## src/rtl/eq_coeff_loader.sv

```systemverilog
// eq_coeff_loader
// Loads biquad coefficient sets from a host word stream into a shadow bank.
// On commit, the whole shadow bank is copied into the active bank on the next
// sample boundary, so every stage switches coefficients on the same sample.
//
// Ports:
//   clk, rst_n    clock, asynchronous active-low reset
//   cfg_valid     host word valid
//   cfg_data      host word (header or coefficient)
//   cfg_ready     loader can accept a word (low only while waiting to apply)
//   sample_tick   one-cycle strobe at a filter-chain sample boundary
//   coeff_bus     active coefficients; stage s at [s*5*W +: 5*W], lowest word
//                 first: coeff_in_1, coeff_in_2, coeff_in_3, coeff_out_1, coeff_out_2
//   busy          FSM is not in IDLE
//   apply_done    one-cycle pulse after an active-bank update
//   err           sticky protocol error, cleared only by reset
//
// state      | meaning
// -----------+-----------------------------------------------------------
// IDLE       | waiting for a header word
// LOAD       | collecting 5 coefficient words for the latched stage
// SKIP       | discarding 5 words after a LOAD to an out-of-range stage
// WAIT_APPLY | commit pending; copy shadow to active on next sample_tick
module eq_coeff_loader #(
    parameter int                      DATA_BIT_NUM = 16,
    parameter int                      NUM_STAGES   = 5,
    parameter logic [DATA_BIT_NUM-1:0] UNITY        = 16'h4000
) (
    input  logic                               clk,
    input  logic                               rst_n,
    input  logic                               cfg_valid,
    input  logic [DATA_BIT_NUM-1:0]            cfg_data,
    output logic                               cfg_ready,
    input  logic                               sample_tick,
    output logic [NUM_STAGES*5*DATA_BIT_NUM-1:0] coeff_bus,
    output logic                               busy,
    output logic                               apply_done,
    output logic                               err
);

    localparam logic [1:0] IDLE       = 2'd0;
    localparam logic [1:0] LOAD       = 2'd1;
    localparam logic [1:0] SKIP       = 2'd2;
    localparam logic [1:0] WAIT_APPLY = 2'd3;

    localparam logic [3:0] SYNC_WORD = 4'hA;
    localparam logic [3:0] OP_LOAD   = 4'd1;
    localparam logic [3:0] OP_COMMIT = 4'd2;

    logic [1:0]              r_state;
    logic [2:0]              r_cnt;
    logic [3:0]              r_stage;
    logic                    r_apply_done;
    logic                    r_err;
    logic [DATA_BIT_NUM-1:0] r_staging [5];
    logic [DATA_BIT_NUM-1:0] r_shadow  [NUM_STAGES][5];
    logic [DATA_BIT_NUM-1:0] r_active  [NUM_STAGES][5];

    logic       w_accept;
    logic       w_sync_ok;
    logic [3:0] w_opcode;
    logic [3:0] w_index;
    logic       w_index_ok;
    logic       w_unused;

    assign cfg_ready  = (r_state != WAIT_APPLY);
    assign busy       = (r_state != IDLE);
    assign apply_done = r_apply_done;
    assign err        = r_err;

    assign w_accept   = cfg_valid && cfg_ready;
    assign w_sync_ok  = (cfg_data[15:12] == SYNC_WORD);
    assign w_opcode   = cfg_data[11:8];
    assign w_index    = cfg_data[3:0];
    assign w_index_ok = ({28'd0, w_index} < 32'(NUM_STAGES));
    // Reserved header bits carry no meaning.
    assign w_unused   = ^cfg_data[7:4];

    always_comb begin
        coeff_bus = '0;
        for (int s = 0; s < NUM_STAGES; s++) begin
            for (int k = 0; k < 5; k++) begin
                coeff_bus[(s*5+k)*DATA_BIT_NUM +: DATA_BIT_NUM] = r_active[s][k];
            end
        end
    end

    always_ff @(posedge clk or negedge rst_n) begin
        if (!rst_n) begin
            r_state      <= IDLE;
            r_cnt        <= '0;
            r_stage      <= '0;
            r_apply_done <= 1'b0;
            r_err        <= 1'b0;
            for (int k = 0; k < 5; k++) begin
                r_staging[k] <= '0;
            end
            for (int s = 0; s < NUM_STAGES; s++) begin
                for (int k = 0; k < 5; k++) begin
                    r_shadow[s][k] <= (k == 0) ? UNITY : '0;
                    r_active[s][k] <= (k == 0) ? UNITY : '0;
                end
            end
        end else begin
            r_apply_done <= 1'b0;
            case (r_state)
                IDLE: begin
                    if (w_accept) begin
                        if (!w_sync_ok) begin
                            r_err <= 1'b1;
                        end else if (w_opcode == OP_LOAD) begin
                            r_cnt <= '0;
                            if (w_index_ok) begin
                                r_stage <= w_index;
                                r_state <= LOAD;
                            end else begin
                                r_err   <= 1'b1;
                                r_state <= SKIP;
                            end
                        end else if (w_opcode == OP_COMMIT) begin
                            r_state <= WAIT_APPLY;
                        end else begin
                            r_err <= 1'b1;
                        end
                    end
                end
                LOAD: begin
                    if (w_accept) begin
                        r_staging[r_cnt] <= cfg_data;
                        if (r_cnt == 3'd4) begin
                            // Fifth word comes straight from the bus so the whole
                            // set lands in the shadow bank on this edge.
                            for (int s = 0; s < NUM_STAGES; s++) begin
                                if (r_stage == 4'(s)) begin
                                    for (int k = 0; k < 4; k++) begin
                                        r_shadow[s][k] <= r_staging[k];
                                    end
                                    r_shadow[s][4] <= cfg_data;
                                end
                            end
                            r_cnt   <= '0;
                            r_state <= IDLE;
                        end else begin
                            r_cnt <= r_cnt + 3'd1;
                        end
                    end
                end
                SKIP: begin
                    if (w_accept) begin
                        if (r_cnt == 3'd4) begin
                            r_cnt   <= '0;
                            r_state <= IDLE;
                        end else begin
                            r_cnt <= r_cnt + 3'd1;
                        end
                    end
                end
                WAIT_APPLY: begin
                    if (sample_tick) begin
                        for (int s = 0; s < NUM_STAGES; s++) begin
                            for (int k = 0; k < 5; k++) begin
                                r_active[s][k] <= r_shadow[s][k];
                            end
                        end
                        r_apply_done <= 1'b1;
                        r_state      <= IDLE;
                    end
                end
                default: r_state <= IDLE;
            endcase
        end
    end

endmodule

```

## config.mk

```make
export PLATFORM = ihp-sg13g2
export DESIGN_NAME = eq_coeff_loader
export DESIGN_NICKNAME = d
export VERILOG_FILES = /design/src/rtl/eq_coeff_loader.sv
export SDC_FILE = /design/constraint.sdc
export NUM_CORES = 1
export LEC_CHECK = 0
export BUFFER_PORTS_ARGS = -buffer_cell sg13g2_buf_4
export CORE_ASPECT_RATIO = 0.9
export CORE_MARGIN = 30
export CORE_UTILIZATION = 26
export CTS_CLUSTER_SIZE = 6
export DETAILED_ROUTE_END_ITERATION = 8
export GPL_TIMING_DRIVEN = 0
export PLACE_DENSITY_LB_ADDON = 0.3
export SLEW_MARGIN = 20
export SYNTH_ARGS = -nofsm -noshare
export SYNTH_HDL_FRONTEND = slang
export SYNTH_SLANG_ARGS = --single-unit
```

## constraint.sdc

```tcl
create_clock -name clk -period 1.2 [get_ports clk]
set_input_delay 0.12 -clock clk [delete_from_list [all_inputs] [get_ports clk]]
set_output_delay 0.12 -clock clk [all_outputs]
set_load 0.005 [all_outputs]
```

**Word level (Yosys, flattened, before mapping)**

Cells that the tools add are included.

- Add/sub/neg operators: 1
- Magnitude comparators: 3
- Equality and inequality tests: 21
- Mux-type cells: 24
- Bitwise logic cells: 1
- Reductions and logical operators: 18

Operators by type and width:

| operator | number |
|---|---|
| $bwmux 80 | 1 |
| $demux 16 s3 | 1 |
| $reduce_and 4->1 | 6 |
| $mux 16 | 1 |
| $mux 2 | 8 |
| $mux 3 | 5 |
| $eq 4x2->1 const B | 3 |
| $ne 2x2->1 const B | 5 |
| $reduce_and 5->1 | 2 |
| $ne 3x3->1 const B | 3 |
| $eq 4x1->1 const B | 2 |
| $mux 1 | 6 |
| $pmux 2 s3 | 1 |
| $pmux 3 s2 | 1 |
| $reduce_and 6->1 | 1 |
| $eq 2x2->1 const B | 2 |
| $eq 4x3->1 const B | 1 |
| $eq 4x4->1 const B | 1 |
| $ge 4x4->1 const B | 1 |
| $logic_not 4->1 | 1 |
| $lt 4x1->1 const B | 1 |
| $lt 4x3->1 const B | 1 |
| $ne 2x1->1 const B | 2 |
| $not 3->4 | 1 |
| other kinds (8) | 11 |

- Flip-flop bits (word level): 891
- Bits of input ports: 20
- Output and inout port bits: 404
- Logic and storage cells: 128

**Depth between registers and ports, before layout**

Gate-level depths: netlist of the first run.

- Word-level depth: 6
- Depth in mapped cells: 8
- Mapped depth without buffers: 5

**Worst setup path after synthesis of the first run**

OpenSTA, ideal clock, no wires.

- Path type: register to register
- Start point: reg r_cnt[0]
- End point: reg r_shadow[89] (netlist bit)
- Setup time: 122 ps
- Arrival time: 1143 ps
- Data required time: 1078 ps
- Slack: -65 ps
- Stages on the path, launching flop included: 9
- Buffers on the path: 4
- Period minus slack after synthesis: 1265 ps
- Cells stage by stage: dfrbpq_1 > buf_16 > nand2b_2 > buf_8 > nor3_1 > and4_1 > buf_8 > buf_16 > mux2_1

- Longest elaborated chain between the ends: 2

RTL lines:

| element | RTL line | text |
|---|---|---|
| start, declared | 51 | `logic [2:0] r_cnt;` |
| start signal, assigned | 144 | `r_cnt <= r_cnt + 3'd1;` |
| start signal, assigned | 154 | `r_cnt <= r_cnt + 3'd1;` |
| $eq 3x3->1 | 130 | `if (r_cnt == 3'd4) begin` |
| $reduce_and 4->1 (no line) | -- |  |
| end signal, assigned by index | 100 | `r_shadow[s][k] <= (k == 0) ? UNITY : '0;` |
| end signal, assigned by index | 136 | `r_shadow[s][k] <= r_staging[k];` |
| end signal, assigned by index | 138 | `r_shadow[s][4] <= cfg_data;` |
| end, declared | 56 | `logic [DATA_BIT_NUM-1:0] r_shadow [NUM_STAGES][5];` |

Every way passes these cells.
A chain may end at the register's enable or synchronous reset.

**Final worst setup path of the first run**

- Start point: reg r_cnt[1]
- End point: reg r_shadow[222] (netlist bit)

The elaborated chain is that of the path after synthesis.

==> results of run 1 <==
[final timing paths]
kind	endpoint
min in group asynchronous	coeff_bus[200]
worst max-delay path	r_shadow[222]
worst min register to register	coeff_bus[94]
worst min-delay path	r_state[1]
worst max register to register	r_shadow[222]
max in group asynchronous	r_shadow[87]
[where the power goes]
part | total, mW | internal [mW] | switching, mW
Clock | 36.0 | 25.3 | 10.6
Sequential | 40.9 | 40.7 | 0.164
Combinational | 3.52 | 1.43 | 2.09
[placed cells by master (no fill, tap or decap), types with 2 or more instances in the layout]
| cell type | netlist | layout |
|---|---|---|
| nand4_1 | 2 | 2 |
| nor2b_1 | 2 | 2 |
| nand2b_1 | 6 | 6 |
| dfrbpq_1 | 875 | 872 |
| nor4_2 | 2 | 5 |
| xnor2_1 | 2 | 2 |
| dfrbpq_2 | 0 | 3 |
| a21oi_1 | 4 | 4 |
| nor4_1 | 6 | 3 |
| buf_4 | 17 | 424 |
| inv_1 | 16 | 16 |
| buf_8 | 25 | 68 |
| dlygate4sd3_1 | 0 | 15 |
| buf_1 | 76 | 303 |
| buf_16 | 26 | 342 |
| nor2_1 | 5 | 5 |
| nand2_1 | 13 | 12 |
| nand3_1 | 5 | 5 |
| mux2_1 | 861 | 861 |
| and2_1 | 5 | 4 |
| nor3_2 | 1 | 3 |
| nor3_1 | 6 | 4 |
| buf_2 | 48 | 48 |
| o21ai_1 | 16 | 16 |
[cells by family after synthesis]
kind of cell	share of synthesized area, %
and+or+nand+nor	0.928
xor gates and xnor gates	0.0465
buffers and inverters	4.95
DFF	68.7
AOI/OAI and AO/OA	0.291
muxes	25.0
[flip-flops by register name (all words and copies together), names as in the netlist]
signal      count
r_state         2
r_cnt           3
r_stage         4
r_staging      64
err             1
r_shadow      400
coeff_bus     400
apply_done      1
[per-stage QoR]
stage          hold slack, ps  worst slack, ps
6_report                 94.9             -269
5_1_grt                  19.4             -370
4_1_cts                  28.0             -282
3_5_place_dp              280            -1240
3_3_place_gp              278            -5320
2_1_floorplan             217             10.1
[area by class of cell]
cell class,instances,share of cell area [%]
Multi-Input combinational cell,942,19.2
Clock buffer,213,11.1
Timing Repair Buffer,806,14.9
Antenna cell,1,0.00636
Buffer,181,4.56
Inverter,16,0.104
Clock inverter,1,0.00636
Sequential cell,875,50.1
[layer usage]
layer | GRT usage (%) | share of wire, % | up-vias
Metal1 | - | - | 9858
Metal2 | 15.3 | 50 | 9004
Metal3 | 12.4 | 50 | 70
Metal4 | 0 | 0.67 | 2
Metal5 | 0 | 0.0025 | -
[repair_timing]
action,CTS,global route
pin swaps,13,6
hold endpoints to repair,22,0
setup endpoints to repair,1236,892
hold buffers,15,0
resized for setup,412,57
setup buffers,86,28
[worst min-delay path, cell delays in order]
cell and delay, ps:
buf_4 60, o21ai_1 80, nand3_1 100, nand4_1 70
o21ai_1 50
==> impl_metrics.yaml, run 1 <==
yosys:
  synth_area_per_cell_sq_um: 30.8
  syn_nets: 2045
  ys_seq_area_share_pct: 68.7
  yosysWarnings: 1
  ys_ff_latch: 875
  netlist_area_sq_mm: 0.0624
  ys.flop_type: "dfrbpq_1"
  synth_area_leaders: "dfrbpq_1 (69%), mux2_1 (25%), buf_16 (1.9%)"
  synth_top_cells_by_count: "dfrbpq_1 (875), mux2_1 (861), buf_1 (76), buf_2 (48), buf_16 (26)"
  synthDistinctLibCells: 27
  synth_top_area_share_pct: 68.7
  synthCells: 2025
  synth.largest_area_cell: "dfrbpq_1"
  yosysMostFrequentCell: "dfrbpq_1"
routing:
  dr_wl_metal3_um: 80600
  wl_per_cell_um: 53.6
  post-route-drc-count: 0
  wl_metal2_um: 81000
  ant_nets: 0
  via_per_inst: 6.24
  drtIter0Drc: 667
  drtPass1Iterations: 4
  metal4_length_um: 1090
  dr_total_vias: 18934
  drt-total-wl_um: 163000
grt:
  grtUsageTotal_pct: 6.86
  grt_max_degree: 17
  grt_pass1_vias: 21771
  antenna_found_initial: 6
  overflow: 0
  grt_first_pass_wirelength_um: 219000
critical_path:
  crit_required_ps: 1520
  critPathBufInv: 7
  path_max_fanout: 8
  rrSetupSlack_ps: -270
  end_kind: "flip-flop"
  crit_chain: "buf_8 > nand2b_1 > buf_8 > nor4_2 > nand3_1 > buf_8 > buf_8 > buf_16 > buf_16 > buf_16 > mux2_1"
  startpoint: "r_cnt[1]"
  cp_top_family: "buffers and inverters"
  r2r_start: "r_cnt[1]"
  cpPeakStageDelay_ps: 180
  path_class: "reg2reg"
  cp-start-kind: "flip-flop"
  cp_num_cells: 11
  r2r_cells: 11
  slowest_stage: "dfrbpq_1"
  arrival_ps: 1790
  crit_top_cell: "buf_8"
power:
  p_per_area_mw_per_mm2: 939
  total_power_mw: 80.4
  leakage_nw: 10500
  max-vdd-ir-drop_mv: 14.4
cts:
  clk_pin_slew_worst_paths_ps: 20
  clkLatencyLatePin_ps: 430
  cts-root-buf: "buf_16"
  clk_path_buf_depth: 4
  cts_tree: "built"
  clock-sinks: 875
  numCtsBuffers: 195
  cts_htree_levels: 5
final_layout:
  multi_input_area_sq_mm: 0.0165
  post-route-util_pct: 36.0
  finalNonFillerCells: 3035
  fin_nets: 3037
  final-seq-area_sq_mm: 0.0429
  final_area_sq_mm: 0.0856
  nFillCells: 13911
  drive_above_1_share_pct: 29.6
  area_growth_pct: 37.2
hold_path:
  min_from: "cfg_data[2]"
  hold_class: "in2reg"
  hold_depth: 5
sta:
  fin_ws_ps: -269
  hold_viol: 0
  fin_crit_ps: 1470
  fin_worst_skew_ps: 17.2
  worst_slew_pin_slew_ps: 649
  slew_headroom_pct: 74.1
  slew_violations: 0
  drv_fanout: 1
  setup_viol_count_final: 776
  setup_tns_ps: -101480
  fmax_ghz: 0.681
  rsz0062_at_grt: "true"
  period_share_pct: 122
die:
  core_region_area_sq_mm: 0.238
  io_pins: 424
  taps: 0
  die_h_um: 525
  rows: 122
  start_util_pct: 26.2
  dieArea_sq_mm: 0.302
  fp.dieW_um: 576
placed_design:
  port_buffers: 411
  placed_area_sq_mm: 0.0703
  gp_congestion: 0.533
  dp_cells: 2703
  dp_hpwl_um: 122000
status:
  violations: "max-fanout violations, negative setup slack"
  status: "finished, violations left"
run:
  maxCapViolations: 0
Note: power is estimated with default switching activity, not from simulation.
==> run 2: changes to the inputs <==
- SETUP_SLACK_MARGIN: not set -> 0.2
==> impl_metrics.yaml, run 2 (synthesis results as in run 1) <==
status:
  status: "finished, violations left"
  violations: "max-fanout violations, negative setup slack"
critical_path:
  path_class: "reg2reg"
  end_kind: "flip-flop"
  rrSetupSlack_ps: -360
  startpoint: "r_state[0]"
  crit_required_ps: 1510
  r2r-end: "r_shadow[145]"
  path_max_fanout: 8
  r2r_start: "r_state[0]"
  r2r_cells: 13
  arrival_ps: 1870
  cp-start-kind: "flip-flop"
final_layout:
  post-route-util_pct: 36.1
  layout_commonest_cell: "dfrbpq_1"
  drive_above_1_share_pct: 30.1
  area_growth_pct: 37.9
  final_area_sq_mm: 0.0860
  fin_nets: 3032
  layout.cells.most_common_list: "dfrbpq_1 (872), mux2_1 (861), buf_4 (427)"
placed_design:
  dp_hpwl_um: 121000
  placed_area_sq_mm: 0.0709
  dp_slack_ps: -969
  gp_congestion: 0.536
  port_buffers: 411
die:
  die_h_um: 525
  dieArea_sq_mm: 0.302
  io_pins: 424
  rows: 122
  core_region_area_sq_mm: 0.238
  fp.dieW_um: 576
  start_util_pct: 26.2
  taps: 0
routing:
  drtPass1Iterations: 4
  post-route-drc-count: 0
  drt-total-wl_um: 162000
  ant_nets: 0
  wl_metal2_um: 79000
  metal4_length_um: 927
  via_per_inst: 6.27
  dr_total_vias: 18990
  dr_wl_metal3_um: 82000
  drtIter0Drc: 698
  wl_per_cell_um: 53.4
cts:
  cts-root-buf: "buf_16"
  clkLatencyLatePin_ps: 430
  cts_htree_levels: 5
  clock-sinks: 875
  cts_tree: "built"
  numCtsBuffers: 195
  clk_path_buf_depth: 4
  clk_pin_slew_worst_paths_ps: 20
sta:
  fin_crit_ps: 1560
  period_share_pct: 130
  fin_worst_skew_ps: 24.3
  slew_headroom_pct: 72.9
  setup_viol_count_final: 903
  drv_fanout: 2
  hold_ws_ps: 71.9
  hold_viol: 0
  fmax_ghz: 0.640
  rsz0062_at_grt: "true"
  fin_ws_ps: -362
  slew_violations: 0
  worst_slew_pin_slew_ps: 680
power:
  leakage_nw: 10500
  total_power_mw: 80.7
  max-vdd-ir-drop_mv: 20.1
  p_per_area_mw_per_mm2: 939
hold_path:
  hold_class: "in2reg"
  min_from: "cfg_data[5]"
  hold_depth: 2
  holdPathEnd: "r_staging[37]"
grt:
  grtUsageTotal_pct: 6.81
  grt_max_degree: 17
  grt_pass1_vias: 21671
  antenna_found_initial: 7
  grt_first_pass_wirelength_um: 217000
  overflow: 0
run:
  maxCapViolations: 0
==> run 2: changes by cell type in the layout (fill, tap and decap cells not counted), sizes merged <==
cell         previous run  this run
antennanp               1         2
dlygate4sd3            15        14
buf                  1185      1180
==> run 2: power by group <==
part	switching (mW)	internal [mW]	total (mW)
clock network	10.6	25.3	35.9
logic	2.16	1.72	3.88
registers	0.158	40.7	40.9
==> run 2: layout make-up <==
type / instances / area, sq um
buffer: 192 / 4520
clock buffer: 212 / 9500
antenna: 2 / 10.9
sequential: 875 / 42900
fill: 13844 / 152000
multi-input combinational: 942 / 16500
inverter: 16 / 105
clock inverter: 1 / 5.44
timing repair buffer: 790 / 12500
==> run 2: layer usage <==
metal	share of wire [%]	track usage [%]
Metal2	49	14.7
Metal3	51	12.6
Metal4	0.57	0
Metal5	0	0
==> run 2: timing repair <==
item                       4_1_cts  5_1_grt
setup endpoints to repair     1264     1370
hold buffers                    12        2
setup buffers                   49       51
pin swaps                       11        7
gates resized for setup        261      177
hold endpoints to repair        18        2
==> run 2: metrics by stage <==
step           std cells   TNS, ps
5_1_grt             3028   -284540
6_report            3030   -165600
3_3_place_gp        2436  -4201320
4_1_cts             2975   -263670
3_5_place_dp        2701   -699280
2_1_floorplan       2025         0
==> run 2: worst max path at each step <==
stage,to,slack [ps]
after floorplan,r_shadow[238],30
after global placement,coeff_bus[198],-5380
after detailed placement,coeff_bus[4],-970
after CTS,r_shadow[267],-480
after global routing,r_shadow[268],-460
final,r_shadow[145],-360
==> run 2: critical path: stages (launching register included) <==
cell      delay, ps
dfrbpq_2        200
buf_16           80
buf_16           70
nand2b_1         50
buf_4            90
buf_16           80
nor3_2           90
and4_2          210
buf_16          120
buf_8            90
buf_16           60
buf_16           70
buf_16           70
mux2_1          150
==> run 3: changes to the inputs <==
- HOLD_SLACK_MARGIN: not set -> 0.12
==> impl_metrics.yaml, run 3 (synthesis results as in run 1) <==
status:
  status: "finished, violations left"
  violations: "max-fanout violations, negative setup slack"
die:
  rows: 122
  die_h_um: 525
  dieArea_sq_mm: 0.302
  fp.dieW_um: 576
  io_pins: 424
  taps: 0
  core_region_area_sq_mm: 0.238
  start_util_pct: 26.2
sta:
  drv_fanout: 2
  fmax_ghz: 0.636
  slew_headroom_pct: 71.2
  slew_violations: 0
  fin_crit_ps: 1570
  period_share_pct: 131
  worst_slew_pin_slew_ps: 722
  fin_worst_skew_ps: 26.7
  hold_viol: 0
  fin_ws_ps: -373
  setup_viol_count_final: 863
  rsz0062_at_grt: "true"
final_layout:
  finalNonFillerCells: 3008
  area_growth_pct: 35.9
  nFillCells: 13930
  layout_commonest_cell: "dfrbpq_1"
  drive_above_1_share_pct: 29.5
  fin_nets: 3009
  layout.cells.most_common_list: "dfrbpq_1 (872), mux2_1 (861), buf_4 (426)"
placed_design:
  gp_congestion: 0.536
  dp_slack_ps: -969
  dp_cells: 2701
  port_buffers: 411
  dp_hpwl_um: 121000
grt:
  grt_max_degree: 17
  grtUsageTotal_pct: 6.81
  overflow: 0
  grt_first_pass_wirelength_um: 217000
  antenna_found_initial: 4
  grt_pass1_vias: 21714
critical_path:
  path_max_fanout: 8
  cp-start-kind: "flip-flop"
  path_class: "reg2reg"
  end_kind: "flip-flop"
  r2r_start: "r_state[0]"
  rrSetupSlack_ps: -370
  r2r-end: "r_shadow[146]"
  crit_required_ps: 1510
  arrival_ps: 1880
  r2r_cells: 13
power:
  max-vdd-ir-drop_mv: 20.2
  total_power_mw: 80.5
  p_per_area_mw_per_mm2: 949
  leakage_nw: 10500
cts:
  clk_path_buf_depth: 4
  cts-root-buf: "buf_16"
  clk_pin_slew_worst_paths_ps: 20
  cts_htree_levels: 5
  cts_tree: "built"
  clock-sinks: 875
  clkLatencyLatePin_ps: 430
  numCtsBuffers: 195
routing:
  drt-total-wl_um: 162000
  via_per_inst: 6.26
  dr_total_vias: 18838
  ant_nets: 0
  drtPass1Iterations: 4
  post-route-drc-count: 0
  wl_per_cell_um: 53.7
  drtIter0Drc: 632
hold_path:
  holdPathEnd: "r_staging[35]"
  min_from: "cfg_data[3]"
  hold_class: "in2reg"
  hold_depth: 3
run:
  maxCapViolations: 0
run 3: changes by cell type in the layout (fill, tap and decap cells not counted), sizes merged:
cell / delta
antennanp: +1
buf: -31
dlygate4sd3: +8
run 3: worst max path at each step:
stage | start | endpoint | slack [ps] | depth (start not counted)
3_5_place_dp | r_state[0] | coeff_bus[4] | -970 | 10
3_3_place_gp | rst_n | coeff_bus[198] | -5380 | 1
5_1_grt | r_cnt[0] | r_shadow[163] | -470 | 12
6_report | r_state[0] | r_shadow[146] | -370 | 13
4_1_cts | r_state[0] | r_shadow[267] | -480 | 11
2_1_floorplan | r_state[0] | r_shadow[238] | 30 | 8
run 3: timing repair:
action                      CTS  global route
hold endpoints to repair     28             1
pin swaps                    11             5
setup buffers                49            20
setup endpoints to repair  1264          1370
hold buffers                 21             1
resized for setup           261            86
run 3: metrics by stage:
step / utilization (%) / hold slack (ps) / area, sq um / setup TNS [ps]
2_1_floorplan: - / 217 / 63000 / 0
3_3_place_gp: 29.0 / 276 / 68900 / -4201320
3_5_place_dp: 29.8 / 278 / 70900 / -699280
4_1_cts: 35.1 / 120 / 83600 / -264830
5_1_grt: 35.6 / 123 / 84800 / -285960
6_report: 35.6 / 141 / 84800 / -166750
run 3: layer usage:
metal / global-route usage (%) / wire (um) / vias up
Metal1: - / - / 9807
Metal2: 14.7 / 79300 / 8959
Metal3: 12.6 / 81900 / 70
Metal4: 0 / 357 / 2
Metal5: 0 / 36 / -
run 3: power by group:
group / internal, mW / switching (mW) / total [mW]
registers: 40.7 / 0.155 / 40.9
clock network: 25.3 / 10.6 / 36.0
logic: 1.53 / 2.10 / 3.63
total: 67.6 / 12.9 / 80.5
run 3: cell type report:
type | count | area, sq um | area share (%)
Multi-Input combinational cell | 942 | 16500 | 19.4
Buffer | 192 | 4070 | 4.80
Timing Repair Buffer | 767 | 11800 | 13.9
Antenna cell | 3 | 16.3 | 0.0193
Clock inverter | 1 | 5.44 | 0.00642
Inverter | 16 | 88.9 | 0.105
Clock buffer | 212 | 9500 | 11.2
Sequential cell | 875 | 42900 | 50.6
run 3: worst max-delay path, stage by stage (launching register included):
cell and delay [ps]:
dfrbpq_2 200, buf_16 70, buf_8 70, nand2b_1 50
buf_4 90, buf_16 80, nor3_2 80, and4_2 210
buf_16 130, buf_8 90, buf_16 60, buf_16 70
buf_16 70, mux2_1 160
